### config.mk
export PLATFORM = ihp-sg13g2
export DESIGN_NAME = reg_dump_reader
export DESIGN_NICKNAME = d
export VERILOG_FILES = /design/src/rtl/reg_dump_reader.sv
export SDC_FILE = /design/constraint.sdc
export NUM_CORES = 1
export LEC_CHECK = 0
export BUFFER_PORTS_ARGS = -buffer_cell sg13g2_buf_1
export CORE_ASPECT_RATIO = 1.75
export CORE_MARGIN = 22
export CORE_UTILIZATION = 45
export CTS_BUF_LIST = sg13g2_buf_16
export CTS_CLUSTER_SIZE = 8
export DETAILED_ROUTE_END_ITERATION = 10
export GPL_ROUTABILITY_DRIVEN = 1
export GPL_TIMING_DRIVEN = 0
export PLACE_DENSITY = 0.81
export SYNTH_ARGS = -nofsm -noshare
export SYNTH_HDL_FRONTEND = slang
export SYNTH_SLANG_ARGS = --single-unit
export TNS_END_PERCENT = 30
### constraint.sdc
create_clock -name clk -period 1 [get_ports clk]
set_input_delay 0.2 -clock clk [delete_from_list [all_inputs] [get_ports clk]]
set_output_delay 0.2 -clock clk [all_outputs]
set_load 0.05 [all_outputs]
### src/rtl/reg_dump_reader.sv
// Sequential register-file dumper: walks addresses lo..hi through one read port and
// streams (address, data) beats on a valid/ready channel. Define REG_DUMP_CHECKSUM_EN to build the checksum adder.
module reg_dump_reader #(
  parameter int n = 5,
  parameter int m = 32
) (
  input  logic         clk,
  input  logic         rst_n,
  input  logic         start,
  input  logic [n-1:0] lo,
  input  logic [n-1:0] hi,
  output logic [n-1:0] A1,
  input  logic [m-1:0] RD1,
  output logic [n-1:0] dout_addr,
  output logic [m-1:0] dout,
  output logic         dout_valid,
  input  logic         dout_ready,
  output logic         busy,
  output logic         done,
  output logic [m-1:0] checksum
);

  typedef enum logic [1:0] {IDLE, READ, HOLD, DONE} state_t;

  state_t       state;
  logic [n-1:0] addr;
  logic [n-1:0] end_addr;
  logic         fire;
  logic         accept;

  assign A1         = addr;
  assign dout_valid = (state == HOLD);
  assign fire       = dout_valid & dout_ready;
  assign accept     = (state == IDLE) & start;

  always_ff @(posedge clk) begin
    if (!rst_n) begin
      state     <= IDLE;
      addr      <= '0;
      end_addr  <= '0;
      dout      <= '0;
      dout_addr <= '0;
      busy      <= 1'b0;
      done      <= 1'b0;
    end else begin
      case (state)
        IDLE: begin
          done <= 1'b0;
          if (start) begin
            addr     <= lo;
            end_addr <= hi;
            busy     <= 1'b1;
            if (lo <= hi) begin
              state <= READ;
            end else begin
              state <= DONE;
              done  <= 1'b1;
            end
          end
        end
        READ: begin
          dout      <= RD1;
          dout_addr <= addr;
          state     <= HOLD;
        end
        HOLD: begin
          // Compare before increment so hi = 2^n-1 never wraps addr back to 0.
          if (fire) begin
            if (addr == end_addr) begin
              state <= DONE;
              done  <= 1'b1;
            end else begin
              addr  <= addr + n'(1);
              state <= READ;
            end
          end
        end
        DONE: begin
          done  <= 1'b0;
          busy  <= 1'b0;
          state <= IDLE;
        end
        default: state <= IDLE;
      endcase
    end
  end

`ifdef REG_DUMP_CHECKSUM_EN
  logic [m-1:0] sum;

  always_ff @(posedge clk) begin
    if (!rst_n) begin
      sum <= '0;
    end else if (accept) begin
      sum <= '0;
    end else if (fire) begin
      sum <= sum + dout;
    end
  end

  assign checksum = sum;
`else
  assign checksum = '0;
`endif

endmodule

# ---- After elaboration in Yosys (flattened, before gate mapping)
# Index checks and enable logic that the tools add are counted.
dict set report totals {
  regBits 51
  input_bits 46
  output_inout_bits 77
  wordCells 43
}
dict set report op_classes {
  add_sub_neg 1
  magnitude_cmp 1
  n_eq_ne 8
  n_mux 16
  bitwise_logic 1
  reduce_logical 9
}
# operator count
set ops {}
lappend ops {{two-way mux 5 bit} 3}
lappend ops {{one-hot mux 5 bit (2 select lines)} 1}
lappend ops {{two-way mux 2 bit} 4}
lappend ops {{one-hot mux 2 bit (4 select lines)} 1}
lappend ops {{AND reduction 2 bit} 3}
lappend ops {{adder 5 x 1 -> 5 bit (second input constant)} 1}
lappend ops {{== test 5 bit} 1}
lappend ops {{<= comparator 5 bit} 1}
lappend ops {{two-way mux 1 bit} 5}
lappend ops {{== test 2 bit (second input constant)} 2}
lappend ops {{inequality test 2 x 1 -> 1 bit (second input constant)} 2}
lappend ops {{inequality test 2 bit (second input constant)} 2}
lappend ops {{AND reduction 4 bit} 1}
lappend ops {{nonzero test 2 bit} 2}
lappend ops {{one-hot mux 1 bit (3 select lines)} 1}
lappend ops {{AND reduction 3 bit} 1}
lappend ops {{nonzero test 3 bit} 1}
lappend ops {{== test 2 x 1 -> 1 bit (second input constant)} 1}
lappend ops {{logical NOT 2 bit} 1}
lappend ops {{one-hot mux 1 bit (2 select lines)} 1}
lappend ops {{bitwise AND 1 bit} 1}

# ---- Longest topological paths before layout
# Gate-level depths: netlist (run 1).
dict set report depth {
  depth_word 4
  depth_mapped 7
}

# ---- Least setup slack after synthesis (run 1)
# No wires, ideal clock.
dict set report synth_timing {
  path_type {reg-to-reg}
  start {reg addr[0] (netlist: A1[0])}
  end {reg addr[1] (netlist: A1[1])}
  setup_time_ns 0.123
  arrival_ns 1.127
  required_time_ns 0.877
  slack_ns -0.250
  path_stages_with_launch 8
  synth_period_minus_slack_ns 1.250
  cell_sequence {dfrbpq_1 > buf_8 > xnor2_1 > nand3_1 > a221oi_1 > buf_4 > o21ai_1 > a21oi_2}
}
dict set report synth_via {
  elab_chain_len 4
}
# element line
set synth_lines {}
lappend synth_lines {{from (decl)} 26} ;# logic [n-1:0] addr;
lappend synth_lines {{from (signal assigned)} 50} ;# addr <= lo;
lappend synth_lines {{from (signal assigned)} 73} ;# addr <= addr + n'(1);
lappend synth_lines {{adder 5 x 1 -> 5 bit} 73}
lappend synth_lines {{two-way mux 5 bit} 69} ;# if (addr == end_addr) begin
lappend synth_lines {{two-way mux 5 bit} 68} ;# if (fire) begin
lappend synth_lines {{one-hot mux 5 bit (2 select lines)} 46} ;# case (state)
# Parallel ways exist; a longest one is shown, timed or not. The select of a mux whose other input is x is not followed.
# A chain may end at the register's enable or synchronous reset.

# ---- Worst setup path in the final report (run 1)
dict set report layout_timing {
  start {reg state[1]}
  end {reg dout[14]}
}
dict set report layout_via {
  elab_chain_len 1
}
# element line
set layout_lines {}
lappend layout_lines {{from (decl)} 25} ;# state_t state;
lappend layout_lines {{from (signal assigned)} 38} ;# state <= IDLE;
lappend layout_lines {{from (signal assigned)} 54} ;# state <= READ;
lappend layout_lines {{from (signal assigned)} 56} ;# state <= DONE;
lappend layout_lines {{== test 2 x 1 -> 1 bit} 46}
lappend layout_lines {{to (signal assigned)} 41} ;# dout <= '0;
lappend layout_lines {{to (signal assigned)} 62} ;# dout <= RD1;
lappend layout_lines {{to (decl)} 15} ;# output logic [m-1:0] dout,
# No other way between the ends.

==> results.py, run 1 <==
metrics = {
    "floorplan": {
        "design.core.area_sq_um": 10600,
        "rows": 36,
        "start_util": 0.455,
        "die-area_sq_um": 22200,
        "dieHeight_microns": 181,
        "io-pin-count": 123,
        "taps": 0,
        "die_x_microns": 122,
    },
    "final_layout": {
        "final_cell_mix": "buf_1, tiehi, dfrbpq_1",
        "final_nets": 532,
        "layout-drive-gt1-share": 0.106,
        "fillers": 531,
        "syn_to_final_growth_pct": 45.8,
        "diodes": 0,
        "mostFrequentLayoutCell": "buf_1",
        "utilization": 0.663,
    },
    "timing": {
        "slew_violations": 0,
        "finClkSkew_ns": 0.00464,
        "min_period_ns": 1.12,
        "tns_ns": -2.79,
        "fmax_ghz": 0.892,
        "worst_slew_pin_slew_ns": 0.244,
        "finalHoldViolations": 0,
        "post-route-period-util": 1.12,
        "drv_fanout": 0,
        "holdWs_ns": 0.218,
        "max_slew_margin": 0.903,
        "setup_ws_ns": -0.121,
        "rsz0062_at_grt": "yes",
        "finalSetupViolCount": 39,
    },
    "logic_synthesis": {
        "synth_cell_type_count": 30,
        "seq_area_frac_synth": 0.516,
        "synth_area_leaders": "dfrbpq_1, mux2_1, and2_1, buf_1, a21oi_1",
        "syn_area_sq_um": 4840,
        "synth_warnings": 1,
        "synth.top_cell.area_share": 0.516,
        "ys.flop_type": "dfrbpq_1",
        "avgSynthCellArea_sq_um": 17.9,
        "yosysTopAreaCell": "dfrbpq_1",
        "ys_ff_latch": 51,
        "synth_cells": 271,
    },
    "grt": {
        "grt_start_max_net_pins": 9,
        "grt_overflow_total": 0,
        "antenna_found_initial": 0,
        "grt_pass1_wl_microns": 16700,
        "grt_usage": 0.0701,
        "grt_pass1_vias": 2303,
    },
    "place": {
        "io_buffers": 88,
        "gp_congestion": 0.568,
        "pre_cts_ws_ns": -0.506,
        "place_hpwl_microns": 9110,
    },
    "detailed_routing": {
        "vias_per_cell": 4.64,
        "wl_metal4_microns": 294,
        "routed_wl_microns": 11200,
        "drtPass1Iterations": 4,
        "initialDrtViolationCount": 128,
        "vias": 2278,
        "drc": 0,
        "antenna_left": 0,
        "dr_wl_metal3_microns": 4280,
        "wl_per_cell_microns": 22.8,
        "metal2_length_microns": 6610,
    },
    "setup_path": {
        "critical_path.endpoint_type": "register",
        "start_kind": "register",
        "worst_ep_arrival_time_ns": 1.17,
        "rrSetupSlack_ns": -0.12,
        "path_max_fanout": 8,
        "cp_top_family": "buffers and inverters",
        "crit_chain": "buf_2 -> buf_1 -> nand2b_1 -> buf_8 -> buf_16 -> buf_16 -> buf_16 -> mux2_1 -> and2_1",
        "slowest_stage": "dfrbpq_1",
        "crit_required_ns": 1.05,
        "critPathMostFrequentCell": "buf_16",
        "path_class": "reg2reg",
        "path_buf_inv": 6,
        "cp_slowest_stage_delay_ns": 0.17,
    },
    "cts": {
        "clk_latency_ns": 0.16,
        "cts_tree": "done",
        "clk_pin_slew_ns": 0.02,
        "numClockSinks": 51,
        "cts_hold_buf": 0,
        "cts_made_buffers": 9,
        "clk_path_buf_depth": 2,
        "cts.htree.levels": 3,
        "cts-root-buf": "buf_16",
    },
    "run": {
        "maxCapViolations": 0,
    },
    "power_and_ir_drop": {
        "ir_worst_vdd_mv": 16.9,
        "power_w": 0.00630,
        "power.density_nw_per_um2": 892,
        "total_leakage_power_nw": 271,
    },
    "run_status": {
        "status": "finished with violations",
        "failed_checks": "negative setup slack",
    },
    "worst_hold_path": {
        "hp-class": "in2reg",
    },
}
flip-flops by register name, indices dropped and copies added, names as in the netlist:
name / cells
A1: 5
dout_addr: 5
state: 2
dout: 32
done: 1
busy: 1
end_addr: 5
through the flow:
stage / instances / instance area, sq um
after floorplan: 352 / 5440
after global placement: 440 / 6080
after detailed placement: 455 / 6190
after CTS: 485 / 7000
after global routing: 491 / 7060
final: 491 / 7060
final cells by class:
class	instances	area, sq um	area share
tie	83	602	0.0853
clock buffer	9	408	0.0578
buffer	45	435	0.0617
clock inverter	7	38.1	0.00540
sequential	51	2510	0.355
multi-input combinational	167	1920	0.272
timing repair buffer	124	1120	0.158
inverter	5	34.5	0.00488
per-layer routing:
| layer | share of wire | vias to the layer above | track usage |
|---|---|---|---|
| Metal2 | 0.59 | 962 | 0.203 |
| Metal3 | 0.38 | 43 | 0.0923 |
| Metal1 | - | 1271 | - |
| Metal5 | 0.0023 | - | 0 |
| Metal4 | 0.026 | 2 | 0 |
power breakdown:
part           internal [W]  total, W  switching [W]
combinational      0.000568   0.00132       0.000753
sequential          0.00298   0.00303      0.0000578
clock               0.00133   0.00194       0.000616
synth_stat cells, types with 2 or more instances:
library cell	n
nand2b_1	8
mux2_1	36
a21oi_2	5
a22oi_1	2
inv_1	4
nand2_1	12
and2_1	39
nand4_1	2
buf_2	5
nand3_1	8
nand3b_1	3
xnor2_1	5
nor2b_1	3
a21oi_1	15
buf_4	4
a221oi_1	3
dfrbpq_1	51
o21ai_1	7
or2_2	3
nor2_1	9
nor3_1	3
buf_1	36
worst paths after layout:
check                 from  endpoint  depth (start not counted)
setup / recovery  state[1]  dout[14]                          9
hold / removal       rst_n  dout[24]                          2
hold reg to reg       busy      busy                          2
setup reg to reg  state[1]  dout[14]                          9
what timing repair did:
action | CTS | global route
pin swaps | 11 | 9
hold endpoints to repair | 0 | 0
gates resized for setup | 38 | 9
setup endpoints to repair | 47 | 38
setup buffers | 15 | 8
worst reg2reg max path: cells and delay by family (launching register included):
family,cells,stage delay (ns)
buffers and inverters,6,0.49
AND/OR/NAND/NOR,2,0.22
flip-flops,1,0.17
multiplexers,1,0.14
logic make-up (layout without fill, tap and decap cells):
kind of cell	after synthesis	in the layout	share of synthesized area
flip-flops	51	51	0.516
buffers and inverters	51	190	0.0862
XOR/XNOR	5	5	0.0150
other	2	83	0.00300
AO/OA/AOI/OAI	33	33	0.0723
AND/OR/NAND/NOR	93	93	0.173
multiplexers	36	36	0.135
(Power assumes the default switching activity.)
==> run 2: changes to the inputs <==
- SKIP_LAST_GASP: not set -> 1
==> results.py, run 2 (synthesis results as in run 1) <==
metrics = {
    "cts": {
        "numClockSinks": 51,
        "cts_tree": "done",
        "cts.htree.levels": 3,
        "cts_hold_buf": 0,
        "cts_made_buffers": 9,
        "clk_pin_slew_ns": 0.02,
        "cts-root-buf": "buf_16",
        "clk_latency_ns": 0.16,
        "clk_path_buf_depth": 2,
    },
    "setup_path": {
        "start_kind": "register",
        "path_class": "reg2reg",
        "path_max_fanout": 8,
        "rrSetupSlack_ns": -0.12,
        "crit_required_ns": 1.03,
        "worst_ep_arrival_time_ns": 1.15,
        "critical_path.endpoint_type": "register",
    },
    "final_layout": {
        "layout-drive-gt1-share": 0.0918,
        "largest_register_ffs": 32,
        "final_nets": 531,
        "top_register": "dout",
        "final_cell_mix": "buf_1, tiehi, dfrbpq_1",
        "fin_cells": 490,
        "diodes": 0,
        "fin_area_sq_um": 7030,
        "syn_to_final_growth_pct": 45.3,
        "mostFrequentLayoutCell": "buf_1",
    },
    "worst_hold_path": {
        "hp-class": "in2reg",
    },
    "grt": {
        "grt_usage": 0.0706,
        "antenna_found_initial": 0,
        "grt_pass1_wl_microns": 16900,
        "grt_overflow_total": 0,
        "grt_pass1_vias": 2313,
        "grt_start_max_net_pins": 9,
    },
    "place": {
        "place_hpwl_microns": 9110,
        "io_buffers": 88,
        "dpl_cell_area_sq_um": 6190,
        "place_inst": 455,
        "pre_cts_ws_ns": -0.506,
        "gp_congestion": 0.568,
    },
    "power_and_ir_drop": {
        "switching_share": 0.226,
        "power_w": 0.00628,
        "pwr-share-comb": 0.207,
        "total_leakage_power_nw": 271,
        "power.density_nw_per_um2": 893,
        "p_int_w": 0.00486,
        "p_seq_frac": 0.483,
        "switchingPower_w": 0.00142,
        "ir_worst_vdd_mv": 3.57,
        "pwr-share-clk": 0.310,
    },
    "floorplan": {
        "die_x_microns": 122,
        "rows": 36,
        "taps": 0,
        "design.core.area_sq_um": 10600,
        "dieHeight_microns": 181,
        "start_util": 0.455,
        "die-area_sq_um": 22200,
        "io-pin-count": 123,
    },
    "detailed_routing": {
        "drc": 0,
        "metal2_length_microns": 6780,
        "drtPass1Iterations": 4,
        "vias": 2300,
        "vias_per_cell": 4.69,
        "antenna_left": 0,
        "wl_per_cell_microns": 23.1,
        "dr_wl_metal3_microns": 4320,
        "initialDrtViolationCount": 121,
        "wl_metal4_microns": 182,
        "routed_wl_microns": 11300,
    },
    "run": {
        "maxCapViolations": 0,
    },
    "timing": {
        "worst_slew_pin_slew_ns": 0.248,
        "finalHoldViolations": 0,
        "finClkSkew_ns": 0.00457,
        "slew_violations": 0,
        "min_period_ns": 1.12,
        "holdWs_ns": 0.215,
        "post-route-period-util": 1.12,
        "setup_ws_ns": -0.120,
        "finalSetupViolCount": 31,
        "fmax_ghz": 0.893,
        "max_slew_margin": 0.901,
        "drv_fanout": 0,
        "rsz0062_at_grt": "yes",
    },
    "run_status": {
        "failed_checks": "negative setup slack",
        "status": "finished with violations",
    },
}
==> run 2: final timing paths <==
| kind | start | end | cells after the start |
|---|---|---|---|
| hold / removal | rst_n | dout[24] | 2 |
| setup reg to reg | state[1] | A1[0] | 9 |
| setup / recovery | state[1] | A1[0] | 9 |
| hold reg to reg | dout_addr[0] | dout_addr[0] | 2 |
==> run 2: through the flow <==
stage | setup TNS (ns) | util
after floorplan | -0.547 | -
after global placement | -1.64 | 0.571
after detailed placement | -12.41 | 0.581
after CTS | -2.81 | 0.654
after global routing | -3.59 | 0.661
final | -1.65 | 0.661
==> run 2: metal layers <==
layer	vias up	track usage	part of all wire
Metal1	1268	-	-
Metal2	987	0.206	0.60
Metal3	43	0.0926	0.38
Metal4	2	0	0.016
Metal5	-	0	0.0023
==> run 2: final cells by class <==
type	count	area, sq um
clock buffer	9	408
sequential	51	2510
timing repair buffer	123	1080
inverter	5	32.7
multi-input combinational	167	1920
tie	83	602
fill	532	3610
clock inverter	7	38.1
buffer	45	450
==> run 2: power by group through the flow <==
stage | Clock, W | Sequential, W | Combinational (W)
floorplan | 0 | 0.00326 | 0.000639
global placement | 0 | 0.00306 | 0.00104
detailed placement | 0 | 0.00306 | 0.00110
CTS | 0.00197 | 0.00304 | 0.00126
global route | 0.00204 | 0.00305 | 0.00139
finish | 0.00194 | 0.00303 | 0.00130
==> run 2: repair_timing <==
action | 4_1_cts | 5_1_grt
pin swaps | 5 | 9
setup buffers | 15 | 7
cloned | 0 | 0
endpoints found under the setup margin | 47 | 45
gates resized for setup | 29 | 8
==> run 2: critical path: stages (launching register included) <==
cell and delay [ns]:
dfrbpq_1 0.18, buf_2 0.09, buf_8 0.08, nand3b_1 0.08, a21oi_1 0.09, a221oi_1 0.06
buf_4 0.11, buf_8 0.08, or3_2 0.16, a21oi_2 0.07
==> run 3: changes to the inputs <==
- REMOVE_ABC_BUFFERS: not set -> 1
==> results.py, run 3 (synthesis results as in run 1) <==
metrics = {
    "floorplan": {
        "taps": 0,
        "dieHeight_microns": 181,
        "die-area_sq_um": 22200,
        "die_x_microns": 122,
        "start_util": 0.455,
        "design.core.area_sq_um": 10600,
        "io-pin-count": 123,
        "rows": 36,
    },
    "timing": {
        "slew_violations": 0,
        "setup_ws_ns": -0.230,
        "min_period_ns": 1.23,
        "fmax_ghz": 0.813,
        "drv_fanout": 0,
        "max_slew_margin": 0.904,
        "post-route-period-util": 1.23,
        "rsz0062_at_grt": "yes",
        "finalSetupViolCount": 31,
        "worst_slew_pin_slew_ns": 0.242,
        "finClkSkew_ns": 0.00118,
        "finalHoldViolations": 0,
    },
    "setup_path": {
        "slowest_stage": "dfrbpq_2",
        "critical_path.endpoint_type": "register",
        "path_buf_inv": 2,
        "start_kind": "register",
        "path_class": "reg2reg",
        "crit_chain": "xnor2_1 -> nand3_1 -> buf_1 -> buf_2 -> o21ai_1 -> a21oi_1 -> a221oi_1",
        "cp_slowest_stage_delay_ns": 0.21,
        "cp_top_family": "compound AO/OA/AOI/OAI gates",
        "worst_ep_arrival_time_ns": 1.23,
        "path_max_fanout": 6,
        "crit_required_ns": 1.00,
    },
    "final_layout": {
        "final_nets": 498,
        "top_register": "dout",
        "syn_to_final_growth_pct": 38.3,
        "fin_cells": 455,
        "largest_register_ffs": 32,
        "diodes": 0,
        "fillers": 575,
        "layout-drive-gt1-share": 0.103,
        "final_cell_mix": "buf_1, tiehi, dfrbpq_1",
        "mostFrequentLayoutCell": "buf_1",
        "fin_area_sq_um": 6700,
    },
    "place": {
        "dpl_cell_area_sq_um": 5850,
        "gp_congestion": 0.573,
        "place_hpwl_microns": 9330,
        "place_inst": 417,
        "io_buffers": 90,
    },
    "detailed_routing": {
        "drtPass1Iterations": 4,
        "wl_metal4_microns": 669,
        "antenna_left": 0,
        "initialDrtViolationCount": 160,
        "routed_wl_microns": 11900,
        "vias": 2251,
        "dr_wl_metal3_microns": 4580,
        "wl_per_cell_microns": 26.2,
        "top_layer_used": "Metal4",
        "metal2_length_microns": 6660,
        "drc": 0,
        "vias_per_cell": 4.95,
    },
    "grt": {
        "grt_usage": 0.0741,
        "grt_start_max_net_pins": 9,
        "antenna_found_initial": 0,
        "grt_overflow_total": 0,
        "grt_pass1_vias": 2281,
        "grt_pass1_wl_microns": 17600,
    },
    "cts": {
        "clk_latency_ns": 0.16,
        "cts.htree.levels": 3,
        "cts_made_buffers": 9,
        "cts_hold_buf": 0,
        "cts_tree": "done",
        "cts-root-buf": "buf_16",
        "clk_path_buf_depth": 2,
        "numClockSinks": 51,
        "clk_pin_slew_ns": 0.02,
    },
    "power_and_ir_drop": {
        "power.density_nw_per_um2": 932,
        "ir_worst_vdd_mv": 8.32,
        "total_leakage_power_nw": 284,
    },
    "worst_hold_path": {
        "hp-class": "in2reg",
    },
    "run_status": {
        "failed_checks": "negative setup slack",
        "status": "finished with violations",
    },
    "run": {
        "maxCapViolations": 0,
    },
}
-- run 3: changes by cell type in the layout (fill, tap and decap cells not counted), sizes merged --
| cell | previous run | this run |
|---|---|---|
| buf | 177 | 144 |
| inv | 12 | 10 |
-- run 3: worst paths after layout --
kind           startpoint  slack [ns]      endpoint  cells past startpoint
max                 A1[2]       -0.23      state[1]                      7
min                 hi[0]        0.23   end_addr[0]                      3
max reg2reg         A1[2]       -0.23      state[1]                      7
min reg2reg  dout_addr[0]        0.31  dout_addr[0]                      2
-- run 3: where the power goes --
| group | switching, W | internal, W | total, W |
|---|---|---|---|
| sequential | 0.0000632 | 0.00298 | 0.00304 |
| clock | 0.000597 | 0.00132 | 0.00192 |
| combinational | 0.000770 | 0.000510 | 0.00128 |
-- run 3: timing repair --
action | in CTS | in global routing
setup endpoints to repair | 48 | 32
setup buffers | 19 | 8
gates resized for setup | 30 | 16
pin swaps | 14 | 12
-- run 3: per-stage QoR --
| stage | power, W | TNS [ns] | hold slack, ns | util | setup slack [ns] |
|---|---|---|---|---|---|
| detailed placement | 0.00408 | -7.14 | 0.300 | 0.549 | -0.557 |
| global route | 0.00646 | -3.69 | 0.227 | 0.629 | -0.322 |
| global placement | 0.00405 | -41.86 | 0.292 | 0.535 | -0.929 |
| finish | 0.00624 | -1.58 | 0.230 | 0.629 | -0.230 |
| CTS | 0.00618 | -1.13 | 0.220 | 0.618 | -0.179 |
| floorplan | 0.00383 | -23.12 | 0.286 | - | -0.562 |
-- run 3: metal layers --
metal / track usage / vias to the layer above
Metal3: 0.0982 / 82
Metal4: 0.00319 / 0
Metal1: - / 1202
Metal5: 0 / -
Metal2: 0.211 / 967
-- run 3: worst register-to-register path: stages, from the launching register on --
cell	delay (ns)
dfrbpq_2	0.21
xnor2_1	0.10
nand3_1	0.15
buf_1	0.11
buf_2	0.08
o21ai_1	0.13
a21oi_1	0.11
a221oi_1	0.18
-- run 3: cell type report --
cell class                 instances  area [sq um]  area share
sequential                        51          2510       0.375
clock inverter                     5          27.2     0.00407
inverter                           5          39.9     0.00596
tie                               83           602      0.0900
multi-input combinational        167          1930       0.288
timing repair buffer             135          1180       0.176
clock buffer                       9           408      0.0610
